The PDK used here is IHP SG13G2 with a modified .lib file: the timing, capacitance and power values were changed, while the .lef, .gds and wire RC files are unchanged. All results below are for the modified .lib, and differ from what the original PDK gives.

<file path="config.mk">
export PLATFORM = ihp-sg13g2
export DESIGN_NAME = vld_controller
export DESIGN_NICKNAME = d
export VERILOG_FILES = /design/src/rtl/vld_controller.sv
export SDC_FILE = /design/constraint.sdc
export NUM_CORES = 1
export LEC_CHECK = 0
export ABC_AREA = 1
export BUFFER_PORTS_ARGS = -buffer_cell sg13g2_buf_2
export CAP_MARGIN = 20
export CORE_AREA = 25 25 88 91
export CTS_BUF_LIST = sg13g2_buf_4 sg13g2_buf_8
export CTS_CLUSTER_SIZE = 8
export DETAILED_ROUTE_END_ITERATION = 7
export DIE_AREA = 0 0 113 116
export LIB_FILES = /design/modified/sg13g2_stdcell_typ_1p20V_25C.lib
export PLACE_DENSITY = 0.64
export SLEW_MARGIN = 20
export SYNTH_ARGS = -nofsm -noshare
export SYNTH_HDL_FRONTEND = slang
export SYNTH_SLANG_ARGS = --single-unit
</file>
<file path="constraint.sdc">
create_clock -name clk -period 0.8 [get_ports clk]
set_clock_uncertainty 0.05 [all_clocks]
set_input_delay 0.16 -clock clk [delete_from_list [all_inputs] [get_ports clk]]
set_output_delay 0.16 -clock clk [all_outputs]
set_load 0.05 [all_outputs]
</file>
<file path="src/rtl/vld_controller.sv">
// ----------------------------------------------------------------------------
// vld_controller
//
// Purpose:
//   Sits between an upstream word source, a variable-length bit-buffer
//   decoder and a downstream symbol consumer. Upstream words are passed
//   straight into the decoder. The controller peeks at the decoder's MSB-first
//   window (dec_q), works out the length of the next code from its two-bit
//   prefix, and pulls the code out once the decoder holds enough bits. The
//   code is then offered downstream and the decoder is told how many bits to
//   drop.
//
// Code length from the prefix dec_q[WIDTH_OUT-1:WIDTH_OUT-2]:
//   00 -> 2, 01 -> 4, 10 -> 6, 11 -> 8 bits
//
// Ports:
//   clk        in   single clock, all state changes on the rising edge
//   rst        in   asynchronous active-low reset (also resets the decoder)
//   in_valid   in   upstream word available
//   in_ready   out  decoder can take a word this cycle
//   in_data    in   upstream word (WIDTH_IN)
//   dec_push   out  push strobe to the decoder
//   dec_d      out  word pushed to the decoder (in_data passthrough)
//   dec_full   in   decoder buffer full
//   dec_size   in   number of valid bits held by the decoder
//   dec_pop    out  number of bits the decoder should consume
//   dec_q      in   next stream bits from the decoder, MSB first
//   sym_valid  out  decoded symbol available
//   sym_ready  in   downstream accepts the symbol
//   sym        out  decoded code bits, right-justified, zero-extended
//   sym_len    out  length of sym in bits
//   sym_count  out  (VLD_CTRL_STATS_EN only) accepted-symbol counter, 16 bits
//
// Build option:
//   VLD_CTRL_STATS_EN  adds the sym_count output and its counter.
// ----------------------------------------------------------------------------
module vld_controller #(
   parameter int  WIDTH_IN     = 8,
   parameter int  WIDTH_OUT    = 8,
   parameter int  BUFFER_WIDTH = 16,
   localparam int SIZE_W       = $clog2(BUFFER_WIDTH - 1) + 1,
   localparam int LEN_W        = $clog2(WIDTH_OUT - 1) + 1
) (
   input  logic                 clk,
   input  logic                 rst,
   input  logic                 in_valid,
   output logic                 in_ready,
   input  logic [WIDTH_IN-1:0]  in_data,
   output logic                 dec_push,
   output logic [WIDTH_IN-1:0]  dec_d,
   input  logic                 dec_full,
   input  logic [SIZE_W-1:0]    dec_size,
   output logic [LEN_W-1:0]     dec_pop,
   input  logic [WIDTH_OUT-1:0] dec_q,
   output logic                 sym_valid,
   input  logic                 sym_ready,
   output logic [WIDTH_OUT-1:0] sym,
   output logic [LEN_W-1:0]     sym_len
`ifdef VLD_CTRL_STATS_EN
   ,
   output logic [15:0]          sym_count
`endif
);

   typedef enum logic [1:0] {
      FILL,
      EMIT,
      HOLD,
      SETTLE
   } state_t;

   state_t               state;
   state_t               state_next;
   logic                 load_sym;
   logic [WIDTH_OUT-1:0] sym_reg;
   logic [LEN_W-1:0]     sym_len_reg;
   logic [1:0]           prefix;
   logic [LEN_W-1:0]     code_len;
   logic [LEN_W-1:0]     shift_amt;
   logic [WIDTH_OUT-1:0] code_bits;
   logic                 code_avail;

   // The upstream side never waits on the FSM: words flow into the decoder
   // whenever it has room, even while a symbol is being popped.
   assign in_ready = !dec_full;
   assign dec_push = in_valid && !dec_full;
   assign dec_d    = in_data;

   // Length of the code at the head of the window is 2 * (prefix + 1).
   // The code itself is the top code_len bits of the window, shifted down so
   // it comes out right-justified. A code is only taken once the decoder
   // actually holds all of its bits (and at least the two prefix bits, so the
   // prefix itself is trustworthy).
   assign prefix     = dec_q[WIDTH_OUT-1 -: 2];
   assign code_len   = LEN_W'({prefix, 1'b0}) + LEN_W'(2);
   assign shift_amt  = LEN_W'(WIDTH_OUT) - code_len;
   assign code_bits  = dec_q >> shift_amt;
   assign code_avail = (int'(dec_size) >= 2) && (int'(dec_size) >= int'(code_len));

   // State register.
   always_ff @(posedge clk or negedge rst) begin
      if (!rst) begin
         state <= FILL;
      end else begin
         state <= state_next;
      end
   end

   // Symbol holding registers. They are only written in FILL, so they stay
   // frozen for the whole time the symbol is offered downstream.
   always_ff @(posedge clk or negedge rst) begin
      if (!rst) begin
         sym_reg     <= '0;
         sym_len_reg <= '0;
      end else if (load_sym) begin
         sym_reg     <= code_bits;
         sym_len_reg <= code_len;
      end
   end

   // Next-state and output decode. The pop is issued in EMIT only, so each
   // symbol is removed from the decoder exactly once no matter how long the
   // consumer stalls. After an accepted EMIT the SETTLE cycle gives the
   // decoder time to present its updated window and size before FILL looks
   // at them again; a HOLD that ends already spans that update.
   always_comb begin
      state_next = state;
      load_sym   = 1'b0;
      sym_valid  = 1'b0;
      dec_pop    = '0;
      case (state)
         FILL: begin
            if (code_avail) begin
               load_sym   = 1'b1;
               state_next = EMIT;
            end
         end
         EMIT: begin
            sym_valid  = 1'b1;
            dec_pop    = sym_len_reg;
            state_next = sym_ready ? SETTLE : HOLD;
         end
         HOLD: begin
            sym_valid = 1'b1;
            if (sym_ready) begin
               state_next = FILL;
            end
         end
         SETTLE: begin
            state_next = FILL;
         end
         default: begin
            state_next = FILL;
         end
      endcase
   end

   assign sym     = sym_reg;
   assign sym_len = sym_len_reg;

`ifdef VLD_CTRL_STATS_EN
   // Count every symbol handed downstream; wraps naturally at 16 bits.
   always_ff @(posedge clk or negedge rst) begin
      if (!rst) begin
         sym_count <= '0;
      end else if (sym_valid && sym_ready) begin
         sym_count <= sym_count + 16'd1;
      end
   end
`endif

endmodule

</file>
<file path="ihp-sg13g2_excerpts/config.mk">
# Excerpt of ihp-sg13g2/config.mk
# A value set with ?= is a default, which the design's own settings replace.
export DONT_USE_CELLS += \
sg13g2_lgcp_1 \
sg13g2_sighold \
sg13g2_slgcp_1 \
sg13g2_dfrbp_2
export IO_PLACER_V ?= Metal2
export IO_PLACER_H ?= Metal3
export CORE_MARGIN ?= 17.5
export PLACE_DENSITY ?= 0.65
export MIN_ROUTING_LAYER    ?= Metal2
export MAX_ROUTING_LAYER    ?= Metal5
</file>
<file path="ihp-sg13g2_excerpts/tech.lef">
# Excerpt of ihp-sg13g2/lef/sg13g2_tech.lef
LAYER Metal1
  TYPE ROUTING ;
  DIRECTION HORIZONTAL ;
  PITCH 0.42 ;
  WIDTH 0.16 ;
END Metal1
LAYER Metal2
  TYPE ROUTING ;
  DIRECTION VERTICAL ;
  PITCH 0.48 ;
  WIDTH 0.20 ;
END Metal2
LAYER Metal3
  TYPE ROUTING ;
  DIRECTION HORIZONTAL ;
  PITCH 0.42 ;
  WIDTH 0.20 ;
END Metal3
LAYER Metal4
  TYPE ROUTING ;
  DIRECTION VERTICAL ;
  PITCH 0.48 ;
  WIDTH 0.20 ;
END Metal4
LAYER Metal5
  TYPE ROUTING ;
  DIRECTION HORIZONTAL ;
  PITCH 0.42 ;
  WIDTH 0.20 ;
END Metal5
# Excerpt of ihp-sg13g2/lef/sg13g2_stdcell.lef
SITE CoreSite
  CLASS CORE ;
  SIZE 0.48 BY 3.78 ;
END CoreSite
</file>
<file path="ihp-sg13g2_excerpts/setRC.tcl">
# Excerpt of ihp-sg13g2/setRC.tcl
# Resistance in kohm and capacitance in pF, per um of wire. Final timing uses extracted values instead.
set_layer_rc -layer Metal2 -resistance 2.53519E-03 -capacitance 1.69121E-04
set_layer_rc -layer Metal3 -resistance 1.54329E-03 -capacitance 1.82832E-04
set_layer_rc -layer Metal4 -resistance 6.31424E-04 -capacitance 1.66454E-04
set_layer_rc -layer Metal5 -resistance 6.84051E-04 -capacitance 8.57431E-05
set_wire_rc -signal -resistance 2.07259E-03 -capacitance 1.73072E-04
set_wire_rc -clock -resistance 2.48603E-03 -capacitance 1.44812E-04
</file>
<file path="ihp-sg13g2_excerpts/modified/cells.lib">
/* modified .lib (not the original values) */
/* Excerpt of the modified library that the flow read. It holds, for a selection of cell families,
   the type with the most total area after synthesis of the first run. It also covers part of the
   worst setup path after layout of the first run. Some of that path's arcs have their delay table,
   with only the index points near the path's slews and loads. Further tables are examples, with
   their first few index points only. Everything else is left out. */
/* /design/modified/sg13g2_stdcell_typ_1p20V_25C.lib (modified) */
library (sg13g2_stdcell_typ_1p20V_25C) {
  delay_model : table_lookup;
  capacitive_load_unit (1,pf);
  leakage_power_unit : "1pW";
  time_unit : "1ns";
  voltage_unit : "1V";
  input_threshold_pct_fall : 50;
  input_threshold_pct_rise : 50;
  nom_voltage : 1.2;
  output_threshold_pct_fall : 50;
  output_threshold_pct_rise : 50;
  slew_lower_threshold_pct_fall : 20;
  slew_lower_threshold_pct_rise : 20;
  slew_upper_threshold_pct_fall : 80;
  slew_upper_threshold_pct_rise : 80;
  power_lut_template (POWER_7x7ds1) {
    variable_1 : input_transition_time;
    variable_2 : total_output_net_capacitance;
  }
  lu_table_template (TIMING_DELAY_7x7ds1) {
    variable_1 : input_net_transition;
    variable_2 : total_output_net_capacitance;
  }
  power_lut_template (passive_POWER_7x1ds1) {
    variable_1 : input_transition_time;
  }
  cell (sg13g2_a21oi_1) {
    area : 9.072;
    cell_leakage_power : 239.257;
    pin (Y) {
      direction : "output";
      function : "!((A1*A2)+B1)";
      max_capacitance : 0.3;
      timing () {
        related_pin : "A1";
        timing_sense : negative_unate;
        timing_type : combinational;
        cell_rise (TIMING_DELAY_7x7ds1) {
          index_1 ("0.0186, 0.0966, 0.174");
          index_2 ("0.001, 0.0234, 0.039");
          values ( \
            "0.0295534, 0.112583, 0.169304", \
            "0.0457681, 0.133032, 0.19002", \
            "0.0546441, 0.150225, 0.207938" \
          );
        }
      }
      internal_power () {
        related_pin : "B1";
        rise_power (POWER_7x7ds1) {
          index_1 ("0.0186, 0.0966, 0.174");
          index_2 ("0.001, 0.0234, 0.039");
          values ( \
            "0.00207249, 0.002486, 0.00244785", \
            "0.00201756, 0.00225601, 0.0023004", \
            "0.00215988, 0.00218527, 0.00224026" \
          );
        }
      }
    }
    pin (A1) {
      direction : "input";
      capacitance : 0.00328517;
      rise_capacitance : 0.00325465;
      fall_capacitance : 0.00331569;
    }
    pin (A2) {
      direction : "input";
      capacitance : 0.00332394;
      rise_capacitance : 0.00337444;
      fall_capacitance : 0.00327344;
    }
    pin (B1) {
      direction : "input";
      capacitance : 0.00313734;
      rise_capacitance : 0.00321419;
      fall_capacitance : 0.00306049;
    }
  }
  cell (sg13g2_buf_1) {
    area : 7.2576;
    cell_leakage_power : 260.348;
    pin (X) {
      direction : "output";
      function : "A";
      max_capacitance : 0.3;
      internal_power () {
        related_pin : "A";
        rise_power (POWER_7x7ds1) {
          index_1 ("0.0186, 0.0966");
          index_2 ("0.001, 0.0234");
          values ( \
            "0.00331436, 0.00355216", \
            "0.00315697, 0.00335188" \
          );
        }
      }
    }
    pin (A) {
      direction : "input";
      capacitance : 0.00228602;
      rise_capacitance : 0.00231566;
      fall_capacitance : 0.00225639;
    }
  }
  cell (sg13g2_buf_4) {
    area : 14.5152;
    pin (X) {
      direction : "output";
      function : "A";
      max_capacitance : 1.2;
      timing () {
        related_pin : "A";
        timing_sense : positive_unate;
        timing_type : combinational;
        cell_rise (TIMING_DELAY_7x7ds1) {
          index_1 ("0.0186, 0.0966, 0.174");
          index_2 ("0.001, 0.0936");
          values ( \
            "0.058816, 0.121572", \
            "0.0934265, 0.157164", \
            "0.117917, 0.183707" \
          );
        }
      }
    }
    pin (A) {
      direction : "input";
      capacitance : 0.00373917;
      rise_capacitance : 0.00389779;
      fall_capacitance : 0.00358056;
    }
  }
  cell (sg13g2_dfrbpq_1) {
    area : 48.9888;
    cell_leakage_power : 1403.92;
    pin (Q) {
      direction : "output";
      function : "IQ";
      max_capacitance : 0.3;
    }
    pin (CLK) {
      direction : "input";
      capacitance : 0.0034621;
      rise_capacitance : 0.00371169;
      fall_capacitance : 0.00317091;
      internal_power () {
        rise_power (passive_POWER_7x1ds1) {
          index_1 ("0.0186, 0.0966");
          values ( \
            "0.00640714, 0.00618309" \
          );
        }
      }
    }
    pin (D) {
      direction : "input";
      capacitance : 0.00177452;
      rise_capacitance : 0.00176191;
      fall_capacitance : 0.00178715;
    }
    pin (RESET_B) {
      direction : "input";
      capacitance : 0.00635832;
      rise_capacitance : 0.00637074;
      fall_capacitance : 0.00634798;
    }
    ff (IQ,IQN) {
      clear : "RESET_B'";
      clocked_on : "CLK";
      next_state : "D";
    }
  }
  cell (sg13g2_dfrbpq_2) {
    area : 50.8032;
    pin (Q) {
      direction : "output";
      function : "IQ";
      max_capacitance : 0.6;
      timing () {
        related_pin : "CLK";
        timing_sense : non_unate;
        timing_type : rising_edge;
        cell_rise (TIMING_DELAY_7x7ds1) {
          index_1 ("0.0186, 0.0966");
          index_2 ("0.001, 0.0468");
          values ( \
            "0.100487, 0.143547", \
            "0.123017, 0.166071" \
          );
        }
      }
    }
    pin (CLK) {
      direction : "input";
      capacitance : 0.00347382;
      rise_capacitance : 0.00372384;
      fall_capacitance : 0.00318214;
    }
    pin (D) {
      direction : "input";
      capacitance : 0.0017791;
      rise_capacitance : 0.00176666;
      fall_capacitance : 0.00179155;
    }
    pin (RESET_B) {
      direction : "input";
      capacitance : 0.0064134;
      rise_capacitance : 0.00642635;
      fall_capacitance : 0.00640261;
    }
    ff (IQ,IQN) {
      clear : "RESET_B'";
      clocked_on : "CLK";
      next_state : "D";
    }
  }
  cell (sg13g2_inv_1) {
    area : 5.4432;
    cell_leakage_power : 92.6147;
    pin (Y) {
      direction : "output";
      function : "!(A)";
      max_capacitance : 0.3;
      timing () {
        related_pin : "A";
        timing_sense : negative_unate;
        timing_type : combinational;
        cell_fall (TIMING_DELAY_7x7ds1) {
          index_1 ("0.0186, 0.0966");
          index_2 ("0.001, 0.0234");
          values ( \
            "0.014714, 0.0533897", \
            "0.0293663, 0.087209" \
          );
        }
      }
    }
    pin (A) {
      direction : "input";
      capacitance : 0.00312552;
      rise_capacitance : 0.00318193;
      fall_capacitance : 0.00306912;
    }
  }
  cell (sg13g2_nand2_2) {
    area : 10.8864;
    cell_leakage_power : 460.908;
    pin (Y) {
      direction : "output";
      function : "!(A*B)";
      max_capacitance : 0.6;
      timing () {
        related_pin : "A";
        timing_sense : negative_unate;
        timing_type : combinational;
        cell_rise (TIMING_DELAY_7x7ds1) {
          index_1 ("0.0186, 0.0966");
          index_2 ("0.001, 0.0468, 0.078");
          values ( \
            "0.019627, 0.0832254, 0.124863", \
            "0.037413, 0.124178, 0.167261" \
          );
        }
      }
    }
    pin (A) {
      direction : "input";
      capacitance : 0.00615078;
      rise_capacitance : 0.00625264;
      fall_capacitance : 0.00604893;
    }
    pin (B) {
      direction : "input";
      capacitance : 0.00628444;
      rise_capacitance : 0.00654754;
      fall_capacitance : 0.00602135;
    }
  }
  cell (sg13g2_nor2_1) {
    area : 7.2576;
    cell_leakage_power : 217.26;
    pin (Y) {
      direction : "output";
      function : "!(A+B)";
      max_capacitance : 0.3;
    }
    pin (A) {
      direction : "input";
      capacitance : 0.0031319;
      rise_capacitance : 0.00310255;
      fall_capacitance : 0.00316126;
    }
    pin (B) {
      direction : "input";
      capacitance : 0.00300663;
      rise_capacitance : 0.00308255;
      fall_capacitance : 0.0029307;
    }
  }
  cell (sg13g2_nor2b_2) {
    area : 12.7008;
    pin (Y) {
      direction : "output";
      function : "!(A+!B_N)";
      max_capacitance : 0.6;
      timing () {
        related_pin : "A";
        timing_sense : negative_unate;
        timing_type : combinational;
        cell_rise (TIMING_DELAY_7x7ds1) {
          index_1 ("0.0186, 0.0966, 0.174");
          index_2 ("0.001, 0.0468");
          values ( \
            "0.0301075, 0.16358", \
            "0.0502792, 0.198198", \
            "0.0604691, 0.231106" \
          );
        }
      }
    }
    pin (A) {
      direction : "input";
      capacitance : 0.0058418;
      rise_capacitance : 0.00600282;
      fall_capacitance : 0.00568079;
    }
    pin (B_N) {
      direction : "input";
      capacitance : 0.00276088;
      rise_capacitance : 0.00280677;
      fall_capacitance : 0.002715;
    }
  }
  cell (sg13g2_tielo) {
    area : 7.2576;
    cell_leakage_power : 113.382;
    pin (L_LO) {
      direction : "output";
      function : "0";
    }
  }
  cell (sg13g2_xor2_1) {
    area : 14.5152;
    cell_leakage_power : 340.063;
    pin (X) {
      direction : "output";
      function : "(A^B)";
      max_capacitance : 0.3;
      timing () {
        related_pin : "A";
        timing_sense : non_unate;
        timing_type : combinational;
        cell_rise (TIMING_DELAY_7x7ds1) {
          index_1 ("0.0186, 0.0966, 0.174");
          index_2 ("0.001, 0.0234");
          values ( \
            "0.0434574, 0.141094", \
            "0.0646313, 0.165588", \
            "0.077589, 0.186206" \
          );
        }
      }
    }
    pin (A) {
      direction : "input";
      capacitance : 0.00798593;
      rise_capacitance : 0.00808097;
      fall_capacitance : 0.00789086;
    }
    pin (B) {
      direction : "input";
      capacitance : 0.0071385;
      rise_capacitance : 0.00725131;
      fall_capacitance : 0.00702569;
    }
  }
}
</file>
# results with the modified .lib
# Cells and area after synthesis of the first run, for the excerpt's cell types
[synth_cells_by_type]
columns = ["lib_cell", "count", "area_um2"]
rows = [
  ["dfrbpq_1", 11, 538.9],
  ["a21oi_1", 22, 199.6],
  ["buf_1", 12, 87.1],
  ["inv_1", 16, 87.1],
  ["nor2_1", 7, 50.8],
  ["nand2_2", 2, 21.8],
  ["xor2_1", 1, 14.5],
  ["nor2b_2", 1, 12.7],
  ["tielo", 1, 7.3],
  ["types not in the excerpt (10)", 20, 217.7],
  ["total", 93, 1237.3],
]

# Cell delays on the worst setup path of the routed design of the first run
# Loads are pin plus wire capacitance. Wire resistance can move a delay away from a plain table lookup.
[layout_launch]
path_type = "register to output"
launch_clock_arrival_ns = 0.1399
[layout_path_arcs]
columns = ["lib_cell", "pins", "edge_in_out", "wire_delay_in_ns", "input_slew_ns", "load_cap_pF", "cell_delay_ns"]
rows = [
  ["dfrbpq_2", "CLK to Q", "rise to rise", 0.0000, 0.0367, 0.0239, 0.1272],
  ["inv_1", "A to Y", "rise to fall", 0.0002, 0.0362, 0.0070, 0.0295],
  ["nor2_2", "A to Y", "fall to rise", 0.0000, 0.0222, 0.0096, 0.0649],
  ["inv_2", "A to Y", "rise to fall", 0.0001, 0.0588, 0.0189, 0.0392],
  ["nor2b_2", "A to Y", "fall to rise", 0.0002, 0.0304, 0.0055, 0.0464],
  ["buf_4", "A to X", "rise to rise", 0.0000, 0.0408, 0.0550, 0.1047],
]
[layout_path_end]
t_arrival_ns = 0.5533
t_required_ns = 0.5900
slack_ns = 0.0367

# results with the modified .lib
==> results of run 1 <==
## critical path, cell delays in order, from the launching register on
cell and delay, ps:
dfrbpq_2 130, inv_1 30, nor2_2 60, inv_2 40, nor2b_2 50, buf_4 100
## area by class of cell
class	instances	area [um2]	share of cell area, %
inverters	19	111	6.68
repair buffers	46	446	26.9
tie cells	2	14.5	0.876
multi-input cells	49	486	29.4
flip-flops and latches	11	541	32.6
clock buffers	4	58.1	3.50
## cell usage after synthesis, drive strengths merged
cell type and count:
nand2b 1, nor2 8, nor2b 6, tielo 1
nand2 4, inv 19, xor2 1, a21o 1
dfrbpq 11, buf 13, a21oi 24, a221oi 2
a22oi 2
## routing by layer
layer	track usage, %	vias up	wire (um)
Metal1	-	368	-
Metal2	7.38	277	1570
Metal3	5.43	2	1390
Metal4	0.0352	0	1
Metal5	0	-	0
## repair_timing
item,4_1_cts,5_1_grt
setup buffers,1,0
hold buffers,0,0
gates resized for setup,3,7
setup endpoints to repair,3,3
pin swaps,1,0
## cells by family after synthesis
| logic type | Yosys count |
|---|---|
| DFF | 11 |
| xor gates and xnor gates | 1 |
| buffers and inverters | 32 |
| other | 1 |
| AOI/OAI and AO/OA | 29 |
| and+or+nand+nor | 19 |
## path summary, 6_finish.rpt
path	end	depth (start not counted)	start
max	dec_pop[1]	5	state[0]
min	state[0]	3	sym_ready
max reg2reg	sym[4]	6	state[1]
min reg2reg	sym[0]	2	sym[0]
max in group asynchronous	sym[1]	2	rst
min in group asynchronous	sym_len[3]	1	rst
## report_power, final
| part | switching (mW) | internal (mW) |
|---|---|---|
| sequential | 0.122 | 0.648 |
| clock | 0.136 | 0.106 |
| combinational | 1.05 | 0.370 |
## placed cells by master (no fill, tap or decap), types with 2 or more instances in the layout
cell / n
a21oi_2: 2
buf_1: 9
tielo: 2
nor2b_2: 3
a221oi_1: 2
nor2_2: 3
nand2_1: 2
a21oi_1: 22
nor2_1: 5
a22oi_1: 2
buf_8: 2
nor2b_1: 3
buf_2: 32
nand2_2: 2
buf_4: 7
inv_2: 4
dfrbpq_1: 10
inv_1: 15
## stage by stage
step                TNS (ps)  hold WS (ps)  total power [mW]  util [%]
detailed placement     -32.4           114              2.15      38.6
floorplan              -43.8           150              1.80         -
global placement           0           113              2.13      38.6
CTS                        0          95.2              2.42      40.5
finish                     0           100              2.43      41.3
global route               0           107              2.60      41.3
==> impl_metrics.py, run 1 <==
metrics = {
    "outcome": {
        "status": "completed",
    },
    "worst_setup_path": {
        "critPathMaxFanout": 4,
        "critical_path_class": "reg -> out",
        "endpoint_kind": "output port",
        "arrival_ps": 550,
        "worstSetupStartpointType": "flip-flop",
        "worstPathRequired_ps": 590,
        "r2r_slack_ps": 160,
    },
    "cts": {
        "cts_sinks": 11,
        "cts.reportedPaths.clkPinSlew_ps": 40,
        "clockBufferDepth": 2,
        "clock-root-buffer": "buf_4",
        "ctsHtreeMaxLevel": 1,
        "cts_tree": "done",
        "numCtsBuffers": 3,
        "clock_latency_ps": 140,
    },
    "layout": {
        "area_delta_synth_final_pct": 33.9,
        "num-fill-cells": 272,
        "antenna_cells": 0,
        "finalNetCount": 158,
        "drive_gt1_share_pct": 42.7,
        "final_area_um2": 1660,
        "final_cells": 131,
        "largest_reg_flops": 6,
    },
    "die": {
        "ios": 53,
        "die_w_um": 113,
        "die_area_um2": 13100,
        "nWellTaps": 0,
        "start_util_pct": 30.9,
        "row_count": 17,
        "core_um2": 4010,
        "fp.dieH_um": 116,
    },
    "detailed_routing": {
        "via_per_inst": 4.94,
        "wl_per_cell_um": 22.7,
        "drc": 0,
        "drtPass1Iterations": 2,
        "routed_wirelength_mm": 2.97,
        "num_vias": 647,
        "drt-initial-drc-count": 30,
        "ant_nets": 0,
    },
    "timing": {
        "period_needed_ps": 763,
        "slew_headroom_pct": 95.8,
        "rsz0062_at_grt": "no",
        "finalMaxSlewViolations": 0,
        "max_slew.worst_pin.slew_ps": 106,
        "hold_violations": 0,
        "fin_crit_sh_pct": 95.4,
        "fin_ws_ps": 36.7,
        "setup_violations": 0,
        "drv_fanout": 0,
        "fmax_mhz": 1310,
    },
    "yosys": {
        "synthCells": 93,
        "yosysSeqAreaShare_pct": 43.6,
        "synthXorXnorAreaFrac_pct": 1.17,
        "synth_seq_cells": 11,
        "synth_comb_area_leader": "compound AO/OA/AOI/OAI gates",
        "yosysWarningCount": 1,
        "yosys.area.top_type_share_pct": 43.6,
        "syn_avg_cell_area_um2": 13.3,
        "synth_mux_area_share_pct": 0,
        "synth_compound_area_share_pct": 23.6,
        "synthSimpleGateAreaFrac_pct": 13.3,
        "ys_types": 19,
        "netlist_area_um2": 1240,
        "yosysTopAreaCell": "dfrbpq_1",
        "netlist_top_cells_area": "dfrbpq_1, a21oi_1, buf_1",
    },
    "global_route": {
        "antenna_found_initial": 0,
        "grt_pass1_wl_mm": 4.45,
        "grt-ovfl-total": 0,
        "grt_pass1_vias": 692,
        "grt_max_degree": 8,
        "grt_usage_pct": 3.17,
    },
    "placed_design": {
        "dp_slack_ps": -8.03,
        "dp_cells": 126,
        "postPlaceCellArea_um2": 1550,
        "place_hpwl_mm": 2.63,
        "place_congestion": 0.531,
        "numPortBuffers": 33,
    },
    "run": {
        "cap_viol_max_count": 0,
    },
    "worst_hold_path": {
        "hp-class": "in -> reg",
    },
    "power": {
        "ir_worst_vdd_uv": 1840,
        "p_leak_nw": 313,
        "powerDensity_nw_per_um2": 1470,
    },
}
Note: power is estimated with default switching activity, not from simulation.
==> run 2, diff against run 1 <==
Settings changed: RECOVER_POWER set to 100.
# results with the modified .lib
==> run 2 against run 1 <==
Against the previous run: largest cell class unchanged; die area is the same; non-clock buffer count is the same; maximum frequency grew 0.19%.
==> impl_metrics.py, run 2 (synthesis gave the netlist of run 1 again) <==
metrics = {
    "outcome": {
        "status": "completed",
    },
    "timing": {
        "max_slew.worst_pin.slew_ps": 194,
        "period_needed_ps": 762,
        "fin_crit_sh_pct": 95.2,
        "setup_violations": 0,
        "drv_fanout": 0,
        "holdWs_ps": 100,
        "fin_ws_ps": 38.1,
        "slew_headroom_pct": 92.2,
        "hold_violations": 0,
        "fmax_mhz": 1310,
        "finalMaxSlewViolations": 0,
        "rsz0062_at_grt": "no",
        "finalSetupTns_ps": 0,
    },
    "detailed_routing": {
        "num_vias": 642,
        "drtPass1Iterations": 4,
        "ant_nets": 0,
        "drc": 0,
        "drt-initial-drc-count": 40,
        "via_per_inst": 4.90,
        "wl_per_cell_um": 22.4,
        "routed_wirelength_mm": 2.94,
    },
    "die": {
        "die_w_um": 113,
        "core_um2": 4010,
        "nWellTaps": 0,
        "ios": 53,
        "fp.dieH_um": 116,
        "start_util_pct": 30.9,
        "die_area_um2": 13100,
        "row_count": 17,
    },
    "cts": {
        "numCtsBuffers": 3,
        "clock_latency_ps": 140,
        "cts_tree": "done",
        "cts.reportedPaths.clkPinSlew_ps": 40,
        "clock-root-buffer": "buf_4",
        "ctsHtreeMaxLevel": 1,
        "clockBufferDepth": 2,
        "cts_hold_buf": 0,
        "cts_sinks": 11,
    },
    "layout": {
        "antenna_cells": 0,
        "layout_commonest_cell": "buf_1",
        "post-route-util_pct": 40.5,
        "drive_gt1_share_pct": 29.0,
        "largest_reg_flops": 6,
        "final_cells": 131,
        "layout_common_cells": "buf_1, a21oi_1, inv_1, buf_2, dfrbpq_1",
        "area_delta_synth_final_pct": 31.1,
        "finalNetCount": 158,
    },
    "power": {
        "power_frac_seq_pct": 32.0,
        "ir_worst_vdd_uv": 2170,
        "intPower_mw": 1.08,
        "pwr-share-clk_pct": 10.1,
        "p_sw_mw": 1.31,
        "pwr-share-comb_pct": 57.9,
        "powerDensity_nw_per_um2": 1470,
        "p_leak_nw": 312,
        "p_sw_share_pct": 54.7,
    },
    "placed_design": {
        "place_congestion": 0.531,
        "dp_cells": 126,
        "dp_slack_ps": -8.03,
        "place_hpwl_mm": 2.63,
        "numPortBuffers": 33,
    },
    "global_route": {
        "grt_max_degree": 8,
        "grt_pass1_wl_mm": 4.45,
        "grt-ovfl-total": 0,
        "grt_pass1_vias": 692,
        "grt_usage_pct": 3.17,
        "antenna_found_initial": 0,
    },
    "worst_setup_path": {
        "critPathMaxFanout": 4,
        "arrival_ps": 550,
        "worstSetupStartpointType": "flip-flop",
        "worstPathRequired_ps": 590,
        "critical_path_class": "reg -> out",
        "endpoint_kind": "output port",
    },
    "run": {
        "cap_viol_max_count": 0,
    },
    "worst_hold_path": {
        "hp-class": "in -> reg",
    },
}
-- run 2: cell types whose count changed in the layout (fill, tap and decap cells not counted) --
cell,change
nor2b_1,+1
nor2b_2,-1
buf_1,+17
buf_2,-17
-- run 2: timing repair --
item / CTS / global route
resized for setup: 3 / 7
setup endpoints to repair: 3 / 3
pin swaps: 1 / 0
setup buffers: 1 / 0
-- run 2: power by group through the flow --
| stage | sequential (mW) | clock, mW | combinational (mW) |
|---|---|---|---|
| after floorplan | 1.10 | 0 | 0.707 |
| after global placement | 0.762 | 0 | 1.36 |
| after detailed placement | 0.771 | 0 | 1.38 |
| after CTS | 0.773 | 0.244 | 1.40 |
| after global routing | 0.794 | 0.264 | 1.48 |
| final | 0.765 | 0.241 | 1.38 |
-- run 2: routing by layer --
metal / global-route usage (%) / vias to the layer above / wire length, um
Metal1: - / 367 / -
Metal2: 7.38 / 273 / 1550
Metal3: 5.43 / 2 / 1390
Metal4: 0.0352 / 0 / 1
Metal5: 0 / - / 0
-- run 2: per-stage QoR --
stage	total power [mW]	cell area, um2
after floorplan	1.80	1240
after global placement	2.13	1550
after detailed placement	2.15	1550
after CTS	2.42	1620
after global routing	2.54	1620
final	2.39	1620
-- run 2: worst max-delay path: stages, from the launching register on --
cell,delay (ps)
dfrbpq_2,130
inv_1,30
nor2_2,60
inv_2,40
nor2b_2,50
buf_4,100
-- run 2: final timing paths --
path,from,endpoint,cells past startpoint,slack (ps)
setup / recovery,state[0],dec_pop[1],5,40
hold / removal,sym_ready,state[0],3,100
setup reg to reg,state[1],sym[4],5,150
hold reg to reg,sym[0],sym[0],2,120
max in group asynchronous,rst,sym[1],2,300
min in group asynchronous,rst,sym_len[3],1,170
-- run 2: cell type report --
class | instances | area (um2)
timing repair buffer | 46 | 415
inverter | 19 | 111
sequential | 11 | 541
clock buffer | 4 | 58.1
multi-input combinational | 49 | 483
tie | 2 | 14.5
fill | 282 | 2390
==> run 3, diff against run 2 <==
Settings changed: ABC_AREA 1 to unset, CORE_AREA 25 25 88 91 to unset, CORE_MARGIN set to 25, CORE_UTILIZATION set to 30, DIE_AREA 0 0 113 116 to unset, PLACE_DENSITY 0.64 to 0.62.
# results with the modified .lib
==> run 3 against run 2 <==
Against the previous run: the run now ends with setup timing unresolved; non-clock buffer count grew 2; hold slack improved by 25 ps; register-to-register slack got worse by 80 ps; area after synthesis shrank 2.1%; synthesized cell count down 15%; design area down 0.11%; sequential share of layout area is 0.075 points lower; critical path depth fell by 2; die area down 1.6%; clock power about the same; critical path type unchanged; critical endpoint unchanged; largest cell class unchanged; highest routed layer unchanged.
==> impl_metrics.py, run 3 <==
metrics = {
    "outcome": {
        "status": "finished, violations left",
        "violations": "setup timing",
    },
    "die": {
        "fp.dieH_um": 114,
        "core_um2": 3800,
        "die_w_um": 114,
        "nWellTaps": 0,
        "ios": 53,
        "die_area_um2": 12900,
        "row_count": 16,
        "start_util_pct": 31.9,
    },
    "yosys": {
        "synth_flop_cell": "dfrbpq_1",
        "netlist_area_um2": 1210,
        "yosysWarningCount": 1,
        "synthCells": 79,
        "yosysTopAreaCell": "dfrbpq_1",
        "ys_types": 22,
        "yosysSeqAreaShare_pct": 44.5,
        "synth_seq_cells": 11,
        "syn_avg_cell_area_um2": 15.3,
        "synth_common_cells": "buf_1, dfrbpq_1, a21oi_1",
        "yosys.area.top_type_share_pct": 44.5,
        "yosysMostFrequentCell": "buf_1",
        "netlist_top_cells_area": "dfrbpq_1, mux2_1, buf_1",
    },
    "worst_hold_path": {
        "worstHoldStart": "sym_ready",
        "hold_end": "state[0]",
        "hold_depth": 3,
        "hp-class": "in -> reg",
    },
    "cts": {
        "cts_tree": "done",
        "clock-root-buffer": "buf_4",
        "cts_hold_buf": 0,
        "cts_sinks": 11,
        "numCtsBuffers": 3,
        "cts.reportedPaths.clkPinSlew_ps": 40,
        "ctsHtreeMaxLevel": 1,
        "clockBufferDepth": 2,
        "clock_latency_ps": 140,
    },
    "detailed_routing": {
        "highest_layer": "Metal4",
        "wl_metal3_mm": 1.37,
        "wl_metal2_mm": 1.49,
        "drtPass1Iterations": 4,
        "ant_nets": 0,
        "via_per_inst": 5.11,
        "routed_wirelength_mm": 2.89,
        "wl_per_cell_um": 24.7,
        "dr_wl_metal4_um": 21,
        "drc": 0,
        "num_vias": 598,
        "drt-initial-drc-count": 27,
    },
    "power": {
        "p_leak_nw": 296,
        "intPower_mw": 1.12,
        "p_sw_share_pct": 51.2,
        "pwr-share-clk_pct": 10.5,
        "ir_worst_vdd_uv": 16400,
        "powerDensity_nw_per_um2": 1420,
        "pwr-share-comb_pct": 57.3,
        "p_sw_mw": 1.17,
        "p_total_mw": 2.29,
        "power_frac_seq_pct": 32.2,
    },
    "worst_setup_path": {
        "endpoint_kind": "output port",
        "rr_endpoint": "sym[2]",
        "critPathMaxFanout": 4,
        "cp_slowest_stage_delay_ps": 130,
        "arrival_ps": 600,
        "critical_path_class": "reg -> out",
        "crit_buf_inv": 1,
        "worstPathCellList": "nor2b_2 -> and2_1 -> buf_8",
        "worstSetupStartpointType": "flip-flop",
        "worstPathRequired_ps": 590,
        "slowest_stage": "nor2b_2",
        "reg2regPathDepth": 5,
        "cp_top_family": "simple AND/OR/NAND/NOR gates",
        "reg2reg_from": "state[0]",
        "r2r_slack_ps": 70,
    },
    "timing": {
        "fin_ws_ps": -10.1,
        "max_slew.worst_pin.slew_ps": 200,
        "finalMaxSlewViolations": 0,
        "drv_fanout": 0,
        "finalSetupTns_ps": -19.1,
        "period_needed_ps": 810,
        "rsz0062_at_grt": "yes",
        "fin_crit_sh_pct": 101,
        "fmax_mhz": 1230,
        "setup_violations": 3,
        "hold_violations": 0,
        "slew_headroom_pct": 92.0,
    },
    "layout": {
        "antenna_cells": 0,
        "largest_reg_flops": 6,
        "post-route-util_pct": 42.6,
        "layout_commonest_cell": "buf_2",
        "finalNetCount": 144,
        "drive_gt1_share_pct": 35.0,
        "area_delta_synth_final_pct": 33.7,
        "layout_common_cells": "buf_2, buf_1, dfrbpq_1",
    },
    "placed_design": {
        "numPortBuffers": 33,
        "place_congestion": 0.516,
        "place_hpwl_mm": 2.51,
    },
    "global_route": {
        "grt_pass1_vias": 627,
        "antenna_found_initial": 0,
        "grt_max_degree": 9,
        "grt_usage_pct": 3.30,
        "grt-ovfl-total": 0,
        "grt_pass1_wl_mm": 4.41,
    },
    "run": {
        "cap_viol_max_count": 0,
    },
}
## run 3: how the worst max path moves through the flow
stage,startpoint,to,slack [ps],cells after the start
after global placement,dec_size[3],sym_len[2],-30,6
after CTS,state[0],dec_pop[1],-10,3
after floorplan,state[0],dec_pop[1],30,2
final,state[0],dec_pop[1],-10,3
after detailed placement,dec_q[6],sym[2],-20,6
after global routing,state[0],dec_pop[2],-50,3
## run 3: power by group through the flow
stage	combinational, mW	sequential [mW]	clock [mW]
6_report	1.31	0.737	0.241
3_5_place_dp	1.26	0.745	0
3_3_place_gp	1.24	0.738	0
2_1_floorplan	0.608	1.09	0
4_1_cts	1.33	0.743	0.249
5_1_grt	1.42	0.766	0.279
## run 3: layout make-up
type	count	area, um2
Inverter	3	16.3
Fill cell	248	2180
Tie cell	2	14.5
Clock buffer	4	58.1
Sequential cell	11	539
Timing Repair Buffer	48	464
Multi-Input combinational cell	49	528
## run 3: kinds of logic (layout without fill, tap and decap cells)
logic type / Yosys count / in the layout / synth area share [%]
compound gates: 14 / 14 / 11.7
xor+xnor: 2 / 2 / 2.40
buf+inv: 18 / 55 / 11.7
flops: 11 / 11 / 44.5
mux: 6 / 6 / 8.98
other cells: 1 / 2 / 0.599
simple gates: 27 / 27 / 20.2
## run 3: per-layer routing
layer | vias up | track usage [%]
Metal5 | - | 0
Metal4 | 0 | 0.0376
Metal3 | 12 | 5.22
Metal1 | 330 | -
Metal2 | 256 | 8.30
## run 3: per-stage QoR
| step | area [um2] | std cells | hold WS (ps) | setup slack [ps] |
|---|---|---|---|---|
| after detailed placement | 1500 | 111 | 132 | -25.0 |
| after global routing | 1620 | 117 | 117 | -47.0 |
| after CTS | 1620 | 116 | 119 | -13.5 |
| after floorplan | 1220 | 80 | 144 | 26.0 |
| final | 1620 | 117 | 125 | -10.1 |
| after global placement | 1500 | 111 | 131 | -27.8 |
## run 3: timing repair
action                     CTS  global route
resized for setup            8             0
pin swaps                    3             2
setup endpoints to repair    4             4
gates cloned                 0             0
setup buffers                1             1
## run 3: tightest hold or removal path, cell delays in order
cell and delay, ps:
buf_2 50, nor2b_1 50, nor3_1 40
